<file path="src/rtl/spi_flash_boot_ctrl_if.sv">
// Controller-side bundle: byte-level SPI master handshake, flash chip select and imem write port.
interface spi_flash_boot_ctrl_if;
  logic        spi_start;
  logic [7:0]  spi_tx_data;
  logic        spi_busy;
  logic        spi_done;
  logic [7:0]  spi_rx_data;
  logic        flash_cs_n;
  logic        mem_wr_en;
  logic [31:0] mem_wr_addr;
  logic [31:0] mem_wr_data;

  modport master (
    output spi_start, spi_tx_data, flash_cs_n, mem_wr_en, mem_wr_addr, mem_wr_data,
    input  spi_busy, spi_done, spi_rx_data
  );

  modport slave (
    input  spi_start, spi_tx_data, flash_cs_n, mem_wr_en, mem_wr_addr, mem_wr_data,
    output spi_busy, spi_done, spi_rx_data
  );
endinterface

</file>
<file path="src/rtl/spi_flash_boot_ctrl.sv">
// Boot copier: READ 0x03 + 24-bit address, then BOOT_WORDS little-endian words into imem; core held in reset until done.
// All outputs registered; a byte is issued only while spi_busy is low; a stalled byte aborts to ERROR after TIMEOUT.
module spi_flash_boot_ctrl #(
  parameter int unsigned BOOT_WORDS = 256,
  parameter logic [23:0] FLASH_BASE = 24'h000000,
  parameter logic [31:0] MEM_BASE   = 32'h0000_0000,
  parameter int unsigned CS_SETUP   = 2,
  parameter int unsigned CS_HOLD    = 2,
  parameter int unsigned TIMEOUT    = 1024
) (
  input  logic                         sclk,
  input  logic                         rst_n,
  input  logic                         boot_start,
  spi_flash_boot_ctrl_if.master        bus,
  output logic                         core_rst_n,
  output logic                         boot_done,
  output logic                         boot_err
);

  typedef enum logic [3:0] {
    S_IDLE, S_CS_SETUP, S_CMD, S_ADDR2, S_ADDR1, S_ADDR0,
    S_DATA, S_WRITE, S_CS_HOLD, S_DONE, S_ERROR
  } state_e;

  localparam logic [15:0] LAST_WORD  = 16'(BOOT_WORDS - 1);
  localparam logic [15:0] SETUP_LAST = 16'(CS_SETUP - 1);
  localparam logic [15:0] HOLD_LAST  = 16'(CS_HOLD - 1);
  localparam logic [31:0] TMO_LAST   = 32'(TIMEOUT - 1);

  state_e      state_q, state_d, adv_state;
  logic        cs_n_q, cs_n_d;
  logic        start_q, start_d;
  logic [7:0]  tx_q, tx_d, next_byte;
  logic        wr_en_q, wr_en_d;
  logic [31:0] wr_addr_q, wr_addr_d;
  logic [31:0] wr_data_q, wr_data_d;
  logic        core_rst_n_q, core_rst_n_d;
  logic        done_q, done_d;
  logic        err_q, err_d;
  logic [15:0] cnt_q, cnt_d;
  logic [1:0]  byte_cnt_q, byte_cnt_d;
  logic [15:0] word_idx_q, word_idx_d;
  logic [31:0] word_buf_q, word_buf_d;
  logic        pend_q, pend_d;
  logic [31:0] tmo_q, tmo_d;

  always_comb begin
    next_byte = 8'h00;
    adv_state = state_q;
    case (state_q)
      S_CMD:   begin next_byte = 8'h03;             adv_state = S_ADDR2; end
      S_ADDR2: begin next_byte = FLASH_BASE[23:16]; adv_state = S_ADDR1; end
      S_ADDR1: begin next_byte = FLASH_BASE[15:8];  adv_state = S_ADDR0; end
      S_ADDR0: begin next_byte = FLASH_BASE[7:0];   adv_state = S_DATA;  end
      S_DATA:  begin
        next_byte = 8'h00;
        adv_state = (byte_cnt_q == 2'd3) ? S_WRITE : S_DATA;
      end
      default: ;
    endcase
  end

  always_comb begin
    state_d      = state_q;
    cs_n_d       = cs_n_q;
    start_d      = 1'b0;
    tx_d         = tx_q;
    wr_en_d      = 1'b0;
    wr_addr_d    = wr_addr_q;
    wr_data_d    = wr_data_q;
    core_rst_n_d = core_rst_n_q;
    done_d       = done_q;
    err_d        = err_q;
    cnt_d        = cnt_q;
    byte_cnt_d   = byte_cnt_q;
    word_idx_d   = word_idx_q;
    word_buf_d   = word_buf_q;
    pend_d       = pend_q;
    tmo_d        = tmo_q;

    case (state_q)
      S_IDLE, S_DONE, S_ERROR: begin
        if (boot_start) begin
          state_d      = S_CS_SETUP;
          cs_n_d       = 1'b0;
          err_d        = 1'b0;
          done_d       = 1'b0;
          core_rst_n_d = 1'b0;
          cnt_d        = 16'd0;
          byte_cnt_d   = 2'd0;
          word_idx_d   = 16'd0;
          pend_d       = 1'b0;
          tmo_d        = 32'd0;
        end
      end
      S_CS_SETUP: begin
        if (cnt_q == SETUP_LAST) state_d = S_CMD;
        else                     cnt_d   = cnt_q + 16'd1;
      end
      S_CMD, S_ADDR2, S_ADDR1, S_ADDR0, S_DATA: begin
        // pend_q guarantees one start per byte and filters stray spi_done pulses
        if (pend_q) begin
          if (bus.spi_done) begin
            pend_d  = 1'b0;
            state_d = adv_state;
            if (state_q == S_DATA) begin
              word_buf_d[{byte_cnt_q, 3'b000} +: 8] = bus.spi_rx_data;
              byte_cnt_d = byte_cnt_q + 2'd1;
            end
          end else if (tmo_q == TMO_LAST) begin
            state_d = S_ERROR;
            cs_n_d  = 1'b1;
            err_d   = 1'b1;
            pend_d  = 1'b0;
          end else begin
            tmo_d = tmo_q + 32'd1;
          end
        end else if (!bus.spi_busy) begin
          start_d = 1'b1;
          tx_d    = next_byte;
          pend_d  = 1'b1;
          tmo_d   = 32'd0;
        end
      end
      S_WRITE: begin
        wr_en_d    = 1'b1;
        wr_addr_d  = MEM_BASE + {14'd0, word_idx_q, 2'b00};
        wr_data_d  = word_buf_q;
        word_idx_d = word_idx_q + 16'd1;
        if (word_idx_q == LAST_WORD) begin
          state_d = S_CS_HOLD;
          cnt_d   = 16'd0;
        end else begin
          state_d = S_DATA;
        end
      end
      S_CS_HOLD: begin
        if (cnt_q == HOLD_LAST) begin
          state_d      = S_DONE;
          cs_n_d       = 1'b1;
          done_d       = 1'b1;
          core_rst_n_d = 1'b1;
        end else begin
          cnt_d = cnt_q + 16'd1;
        end
      end
      default: state_d = S_IDLE;
    endcase
  end

  always_ff @(posedge sclk or negedge rst_n) begin
    if (!rst_n) begin
      state_q      <= S_IDLE;
      cs_n_q       <= 1'b1;
      start_q      <= 1'b0;
      tx_q         <= 8'h00;
      wr_en_q      <= 1'b0;
      wr_addr_q    <= 32'd0;
      wr_data_q    <= 32'd0;
      core_rst_n_q <= 1'b0;
      done_q       <= 1'b0;
      err_q        <= 1'b0;
      cnt_q        <= 16'd0;
      byte_cnt_q   <= 2'd0;
      word_idx_q   <= 16'd0;
      word_buf_q   <= 32'd0;
      pend_q       <= 1'b0;
      tmo_q        <= 32'd0;
    end else begin
      state_q      <= state_d;
      cs_n_q       <= cs_n_d;
      start_q      <= start_d;
      tx_q         <= tx_d;
      wr_en_q      <= wr_en_d;
      wr_addr_q    <= wr_addr_d;
      wr_data_q    <= wr_data_d;
      core_rst_n_q <= core_rst_n_d;
      done_q       <= done_d;
      err_q        <= err_d;
      cnt_q        <= cnt_d;
      byte_cnt_q   <= byte_cnt_d;
      word_idx_q   <= word_idx_d;
      word_buf_q   <= word_buf_d;
      pend_q       <= pend_d;
      tmo_q        <= tmo_d;
    end
  end

  assign bus.spi_start   = start_q;
  assign bus.spi_tx_data = tx_q;
  assign bus.flash_cs_n  = cs_n_q;
  assign bus.mem_wr_en   = wr_en_q;
  assign bus.mem_wr_addr = wr_addr_q;
  assign bus.mem_wr_data = wr_data_q;
  assign core_rst_n      = core_rst_n_q;
  assign boot_done       = done_q;
  assign boot_err        = err_q;

endmodule

</file>
<file path="src/flat_wrapper.sv">
// flat-port wrapper written by rule: the top's interface ports become plain ports
module spi_flash_boot_ctrl_flat 
#(
  parameter int unsigned BOOT_WORDS = 256,
  parameter logic [23:0] FLASH_BASE = 24'h000000,
  parameter logic [31:0] MEM_BASE   = 32'h0000_0000,
  parameter int unsigned CS_SETUP   = 2,
  parameter int unsigned CS_HOLD    = 2,
  parameter int unsigned TIMEOUT    = 1024
)
  (sclk, rst_n, boot_start, core_rst_n, boot_done, boot_err, bus_spi_start, bus_spi_tx_data, bus_flash_cs_n, bus_mem_wr_en, bus_mem_wr_addr, bus_mem_wr_data, bus_spi_busy, bus_spi_done, bus_spi_rx_data);
  spi_flash_boot_ctrl_if bus_i ();
  input  logic sclk;
  input  logic rst_n;
  input  logic boot_start;
  output logic core_rst_n;
  output logic boot_done;
  output logic boot_err;
  output wire logic [$bits(bus_i.spi_start)-1:0] bus_spi_start;
  output wire logic [$bits(bus_i.spi_tx_data)-1:0] bus_spi_tx_data;
  output wire logic [$bits(bus_i.flash_cs_n)-1:0] bus_flash_cs_n;
  output wire logic [$bits(bus_i.mem_wr_en)-1:0] bus_mem_wr_en;
  output wire logic [$bits(bus_i.mem_wr_addr)-1:0] bus_mem_wr_addr;
  output wire logic [$bits(bus_i.mem_wr_data)-1:0] bus_mem_wr_data;
  input wire logic [$bits(bus_i.spi_busy)-1:0] bus_spi_busy;
  input wire logic [$bits(bus_i.spi_done)-1:0] bus_spi_done;
  input wire logic [$bits(bus_i.spi_rx_data)-1:0] bus_spi_rx_data;
  assign bus_spi_start = bus_i.spi_start;
  assign bus_spi_tx_data = bus_i.spi_tx_data;
  assign bus_flash_cs_n = bus_i.flash_cs_n;
  assign bus_mem_wr_en = bus_i.mem_wr_en;
  assign bus_mem_wr_addr = bus_i.mem_wr_addr;
  assign bus_mem_wr_data = bus_i.mem_wr_data;
  assign bus_i.spi_busy = bus_spi_busy;
  assign bus_i.spi_done = bus_spi_done;
  assign bus_i.spi_rx_data = bus_spi_rx_data;
  spi_flash_boot_ctrl #(.BOOT_WORDS(BOOT_WORDS), .FLASH_BASE(FLASH_BASE), .MEM_BASE(MEM_BASE), .CS_SETUP(CS_SETUP), .CS_HOLD(CS_HOLD), .TIMEOUT(TIMEOUT)) u_core (.sclk(sclk), .rst_n(rst_n), .boot_start(boot_start), .bus(bus_i), .core_rst_n(core_rst_n), .boot_done(boot_done), .boot_err(boot_err));
endmodule
</file>
<file path="config.mk">
export PLATFORM = ihp-sg13g2
export DESIGN_NAME = spi_flash_boot_ctrl_flat
export DESIGN_NICKNAME = d
export VERILOG_FILES = /design/src/rtl/spi_flash_boot_ctrl_if.sv /design/src/rtl/spi_flash_boot_ctrl.sv /design/src/flat_wrapper.sv
export SDC_FILE = /design/constraint.sdc
export NUM_CORES = 1
export LEC_CHECK = 0
export BUFFER_PORTS_ARGS = -buffer_cell sg13g2_buf_2
export CORE_UTILIZATION = 40
export CTS_CLUSTER_DIAMETER = 40
export DETAILED_ROUTE_END_ITERATION = 10
export PLACE_DENSITY = 0.65
export SYNTH_ARGS = -nofsm -noshare
export SYNTH_HDL_FRONTEND = slang
export SYNTH_SLANG_ARGS = --single-unit
export TNS_END_PERCENT = 1
</file>
<file path="constraint.sdc">
create_clock -name sclk -period 4.4 [get_ports sclk]
set_input_delay 1.1 -clock sclk [delete_from_list [all_inputs] [get_ports sclk]]
set_output_delay 1.1 -clock sclk [all_outputs]
set_load 0.02 [all_outputs]
</file>
==> qor.yml, run 1 <==
synth_most_common_cell: "dfrbpq_1"
grt_max_degree: 17
start_kind: "input pin"
syn_area_per_cell_um2: 18.9
cpLargestDelayFamily: "simple AND/OR/NAND/NOR gates"
core_area_um2: 35000
yosys_warnings: 1
yosysSeqAreaShare: 0.535
cts_buffers: 49
rr_startpoint: "u_core.state_q[0]$_DFFE_PN0P_"
pwr-share-seq: 0.494
seqCellArea_um2: 7690
n_tap_cell: 0
hold_class: "flip-flop to flip-flop"
gp_congestion: 0.511
yosys.area.top_type: "dfrbpq_1"
cp-end-kind: "flip-flop"
clock_latency_ns: 0.37
p_per_area_nw_per_um2: 276
port_buffers: 68
die_height_um: 225
min-delay-start: "u_core.bus.mem_wr_addr[14]$_DFFE_PN0P_"
rows: 49
maxCapViolCount: 0
clock_skew_ns: 0.0138
slowest_stage: "a21o_1"
rrSetupSlack_ns: 2.42
cts_sinks: 157
multiInputGateArea_um2: 5620
post-cts-setup-buffer-count: 0
rsz0062_at_grt: "no"
clockPowerShare: 0.348
syn-cell-area_um2: 14400
ys.flop_type: "dfrbpq_1"
slew_headroom: 0.793
critical_path.max_fanout: 8
p_comb_frac: 0.158
path_buf_inv: 3
worstMarginPinSlew_ns: 0.520
post-route-util: 0.462
path_common_cell: "buf_1"
path_class: "input pin to flip-flop"
clk_pin_slew_ns: 0.02
critPathRequiredTime_ns: 4.65
netlist.area_leader.share: 0.535
num_vias: 5567
synth_cell_types: 37
hold_path_end: "u_core.bus.mem_wr_addr[14]$_DFFE_PN0P_"
ir_worst_vdd_uv: 4560
nets: 886
yosys-top-cells-area: "dfrbpq_1 54%, mux2_1 11%, o21ai_1 4.3%"
final_antenna_net_count: 0
setup_viol: 0
cts_tree: "done"
fill_cells: 1993
cp.depth: 9
routed_wl_um: 23900
cts-hold-fix-buffers: 0
grt-ovfl-total: 0
slew_viol_final: 0
fmax_mhz: 478
drt_iter0_markers: 214
p_int_mw: 3.47
cts_root_buf: "buf_8"
syn_inst: 761
area_delta_synth_final_pct: 12.6
wl_per_cell_um: 27.4
grt_pass1_vias: 5794
drc_errors: 0
holdWs_ns: 0.281
p_switching_uw: 994
post-dp-hpwl_um: 17600
holdPathStages: 2
drv_fanout: 1
die_w_um: 225
grt_pass1_wl_um: 38100
n_antenna_cell: 0
cp_cell_sequence: "buf_2 -> or2_1 -> nor4_2 -> a21o_1 -> buf_1 -> buf_1 -> nor2_1 -> nand3_1 -> nand2b_1"
cts_max_level: 5
reg2regPathDepth: 8
r2r-end: "u_core.bus.mem_wr_data[25]$_DFFE_PN0P_"
vias_per_cell: 6.37
final.period_utilization: 0.476
initial_core_util: 0.410
swShare: 0.223
dpl-instance-area_um2: 14700
layout-drive-gt1-share: 0.152
period_needed_ns: 2.09
grt_usage: 0.0631
violations: "fanout limit"
max_stage_delay_ns: 0.23
fin_tns_setup_ns: 0
cts_resized: 0
hold_viol_final: 0
antenna_found_initial: 0
die-area_um2: 50400
power_leakage_nw: 1280
crit_arrival_ns: 2.34
status: "complete, but fails checks"
ys_ff_latch: 157
io_pins: 91
synth.cells.most_frequent: "157 x dfrbpq_1, 88 x mux2_1, 68 x o21ai_1"
drtPass1Iterations: 4
clockBufferDepth: 3
finalInstanceArea_um2: 16200
==> tightest hold or removal path, delay by kind of cell, from the launching register on <==
family,cells,cell delay (ns)
flip-flops,1,0.17
AND/OR/NAND/NOR,1,0.04
AO/OA/AOI/OAI,1,0.04
==> worst max-delay path by stage <==
stage | startpoint | to | slack, ns
2_1_floorplan | bus_spi_done | u_core.word_buf_q[0]$_DFFE_PN0P_ | 2.29
3_3_place_gp | bus_spi_done | u_core.word_buf_q[5]$_DFFE_PN0P_ | 1.96
3_5_place_dp | bus_spi_busy | u_core.tmo_q[21]$_DFFE_PN0P_ | 1.93
4_1_cts | bus_spi_done | u_core.word_buf_q[2]$_DFFE_PN0P_ | 2.31
5_1_grt | bus_spi_done | u_core.word_buf_q[2]$_DFFE_PN0P_ | 2.16
6_report | bus_spi_busy | u_core.tmo_q[21]$_DFFE_PN0P_ | 2.31
==> sequential cells by signal, summed over array words and instances (netlist names), 2 cells and up <==
register,count
u_core.tmo_q,32
u_core.state_q,4
u_core.word_idx_q,16
u_core.word_buf_q,32
u_core.bus.mem_wr_data,32
u_core.byte_cnt_q,2
u_core.cnt_q,16
u_core.bus.mem_wr_addr,16
==> routing by layer <==
layer / share of wire / up-vias / routed length [um] / GRT usage
Metal2: 0.52 / 2506 / 12400 / 0.152
Metal3: 0.47 / 80 / 11200 / 0.105
Metal5: 0.00038 / - / 9 / 0
Metal1: - / 2979 / - / -
Metal4: 0.014 / 2 / 336 / 0
==> layout by cell type, fill, tap and decap left out, drive strengths merged, types with 22 or more instances in the layout <==
| cell type | n |
|---|---|
| nand2 | 40 |
| dfrbpq | 157 |
| nand3 | 27 |
| tielo | 22 |
| nor2 | 53 |
| nor4 | 26 |
| o21ai | 68 |
| mux2 | 88 |
| inv | 32 |
| buf | 173 |
| a21oi | 38 |
==> through the flow <==
step | setup slack [ns] | std cells | power (mW)
after global routing | 2.16 | 874 | 4.63
after CTS | 2.31 | 874 | 4.49
after floorplan | 2.29 | 782 | 2.79
after global placement | 1.96 | 822 | 2.92
after detailed placement | 1.93 | 822 | 2.93
final | 2.31 | 874 | 4.46
==> power groups by stage <==
stage	logic (mW)	registers, mW	clock network (mW)
after floorplan	0.565	2.22	0
after CTS	0.709	2.21	1.57
after global placement	0.699	2.22	0
after global routing	0.782	2.22	1.63
final	0.706	2.20	1.55
after detailed placement	0.704	2.22	0
==> cell type report <==
type | instances | share of cell area
Clock inverter | 3 | 0.00101
Inverter | 29 | 0.00976
Sequential cell | 157 | 0.475
Tie cell | 22 | 0.00987
Clock buffer | 49 | 0.0930
Timing Repair Buffer | 124 | 0.0633
Multi-Input combinational cell | 490 | 0.348
==> cells by family after synthesis <==
group	synth area share
muxes	0.111
buffers and inverters	0.0726
DFF	0.535
AOI/OAI and AO/OA	0.0889
xor gates and xnor gates	0.0182
and+or+nand+nor	0.173
other	0.000505
Power figures use the tool's default switching activity.
==> inputs of run 2 (changes only) <==
Clock period 4.4 ns to 2.05 ns, I/O delays scaled along.
==> run 2 against run 1 <==
  * The flow still finishes with violations (fanout limit)
  * Clock skew shrank 0.0052 ns
  * Core utilization rose by 0.47 points
  * Final cell count grew 2.3%
  * First-iteration DRC count increased by 64%
  * Via count is 2.5% higher
  * Routed wire length increased by 1.5%
  * Register-to-register slack lost 2.1 ns
  * Clock-buffer cell count unchanged
  * Sequential share of layout area down 0.48 points
  * Hold slack improved by 0.0081 ns
  * Sequential power rose by 110%
  * Setup slack worse by 2.0 ns
  * Largest cell class unchanged
  * Largest power group unchanged
  * Highest routed layer unchanged
==> qor.yml, run 2 (synthesis results as in run 1) <==
status: "complete, but fails checks"
violations: "fanout limit"
die_height_um: 225  # unchanged
fin_tns_setup_ns: 0  # unchanged
r2r-end: "u_core.tmo_q[19]$_DFFE_PN0P_"
drtPass1Iterations: 4  # unchanged
vias_per_cell: 6.38  # +0.22%
reg2regPathDepth: 8  # unchanged
crit_arrival_ns: 2.00  # -0.34 ns
cts_max_level: 5  # unchanged
post-cts-setup-buffer-count: 0  # unchanged
final_antenna_net_count: 0  # unchanged
clockPowerShare: 0.349  # about the same
clock_latency_ns: 0.37  # about the same
dr_wl_metal4_um: 288  # -14%
wl_metal3_um: 11500  # +3.2%
crit_path_start: "u_core.state_q[3]$_DFFE_PN0P_"
antenna_found_initial: 0  # unchanged
fmax_mhz: 568
post-dp-hpwl_um: 17700  # +0.44%
routed_wl_um: 24300  # +1.5%
drc_errors: 0  # unchanged
critical_path.max_fanout: 8  # unchanged
final.period_utilization: 0.859
port_buffers: 68  # unchanged
hold_viol_final: 0  # unchanged
multiInputGateArea_um2: 5620  # unchanged
mostFrequentLayoutCell: "dfrbpq_1"
core_area_um2: 35000  # unchanged
rsz0062_at_grt: "no"
clockBufferDepth: 3  # unchanged
cts_buffers: 49  # unchanged
drt-metal2-wl_um: 12500  # +0.31%
clk_pin_slew_ns: 0.02  # about the same
finalWorstSetupSlack_ns: 0.290  # -2.02 ns
die_w_um: 225  # unchanged
seqCellArea_um2: 7690  # unchanged
pwr-share-seq: 0.492  # -0.002
fill_cells: 1971  # -1.1%
p_per_area_nw_per_um2: 588  # +110%
power_leakage_nw: 1270  # -0.60%
die-area_um2: 50400  # unchanged
grt_pass1_vias: 6011  # +3.7%
worstMarginPinSlew_ns: 0.409  # -0.111 ns
n_tap_cell: 0  # unchanged
wl_per_cell_um: 27.2  # -0.82%
clock_skew_ns: 0.00861  # -0.00517 ns
rr_startpoint: "u_core.state_q[3]$_DFFE_PN0P_"
path_class: "flip-flop to flip-flop"
n_antenna_cell: 0  # unchanged
ir_worst_vdd_uv: 10600  # +130%
layout_common_cells: "157 x dfrbpq_1, 88 x mux2_1, 75 x buf_2, 68 x o21ai_1, 68 x buf_1"
grt-ovfl-total: 0  # unchanged
nets: 906  # +2.3%
setup_viol: 0  # unchanged
initial_core_util: 0.410  # unchanged
p_int_mw: 7.46  # +120%
drt_iter0_markers: 351  # +64%
cts_sinks: 157  # unchanged
endpoint: "u_core.tmo_q[19]$_DFFE_PN0P_"
cts-hold-fix-buffers: 0  # unchanged
place_ws_ns: 0.255  # -1.67 ns
dp.cells: 842  # +2.4%
start_kind: "flip-flop"
grt_usage: 0.0641  # +0.00105
cp-end-kind: "flip-flop"
drv_fanout: 1  # unchanged
grt_max_degree: 17  # unchanged
maxCapViolCount: 0  # unchanged
dpl-instance-area_um2: 14800  # +1.1%
p_switching_mw: 2.15  # +120%
critPathRequiredTime_ns: 2.29  # -2.36 ns
area_delta_synth_final_pct: 13.8
hold_class: "flip-flop to flip-flop"
swShare: 0.224  # +0.000820
rrSetupSlack_ns: 0.29  # -2.13 ns
post-route-util: 0.466  # +0.00471
io_pins: 91  # unchanged
fin_cells: 894  # +2.3%
slew_headroom: 0.837  # +0.0441
num_vias: 5707  # +2.5%
layout-drive-gt1-share: 0.158  # +0.00554
slew_viol_final: 0  # unchanged
period_needed_ns: 1.76
cts_root_buf: "buf_8"
finalInstanceArea_um2: 16300  # +1.0%
grt_pass1_wl_um: 38800  # +1.8%
rows: 49  # unchanged
gp_congestion: 0.516  # +0.94%
cts_resized: 0  # unchanged
cts_tree: "done"
p_comb_frac: 0.159  # about the same
run 2: how the worst min path moves through the flow:
stage / from / endpoint / slack, ns / depth (start not counted)
detailed placement: u_core.bus.mem_wr_addr[14]$_DFFE_PN0P_ / u_core.bus.mem_wr_addr[14]$_DFFE_PN0P_ / 0.29 / 2
finish: u_core.bus.mem_wr_addr[14]$_DFFE_PN0P_ / u_core.bus.mem_wr_addr[14]$_DFFE_PN0P_ / 0.29 / 2
CTS: u_core.bus.mem_wr_addr[14]$_DFFE_PN0P_ / u_core.bus.mem_wr_addr[14]$_DFFE_PN0P_ / 0.29 / 2
global route: u_core.bus.mem_wr_addr[14]$_DFFE_PN0P_ / u_core.bus.mem_wr_addr[14]$_DFFE_PN0P_ / 0.31 / 2
global placement: u_core.bus.mem_wr_addr[14]$_DFFE_PN0P_ / u_core.bus.mem_wr_addr[14]$_DFFE_PN0P_ / 0.28 / 2
floorplan: u_core.tmo_q[3]$_DFFE_PN0P_ / u_core.tmo_q[3]$_DFFE_PN0P_ / 0.29 / 2
run 2: layout make-up:
type,count,share of cell area
Sequential cell,157,0.471
Multi-Input combinational cell,490,0.344
Clock buffer,49,0.0920
Tie cell,22,0.00977
Clock inverter,3,0.000999
Inverter,29,0.00966
Timing Repair Buffer,144,0.0727
run 2: metrics by stage:
step	power (mW)	hold WS, ns
after detailed placement	6.30	0.287
final	9.61	0.289
after CTS	9.66	0.294
after global routing	9.97	0.310
after floorplan	5.98	0.286
after global placement	6.29	0.280
run 2: layer usage:
metal,up-vias,part of all wire,GRT usage
Metal1,3010,-,-
Metal5,-,0.00029,0
Metal4,2,0.012,0
Metal2,2632,0.51,0.151
Metal3,63,0.47,0.109
run 2: critical path: stages (launching register included):
cell and delay [ns]:
dfrbpq_1 0.26, xor2_1 0.17, o21ai_1 0.33, a21o_1 0.22, nand3_1 0.14, buf_1 0.18, buf_1 0.13, or3_1 0.15
a21oi_1 0.07
run 2: power by group through the flow:
| stage | clock, mW | sequential [mW] | combinational, mW |
|---|---|---|---|
| floorplan | 0 | 4.77 | 1.21 |
| global placement | 0 | 4.77 | 1.53 |
| detailed placement | 0 | 4.77 | 1.53 |
| CTS | 3.38 | 4.74 | 1.54 |
| global route | 3.52 | 4.76 | 1.68 |
| finish | 3.35 | 4.73 | 1.53 |
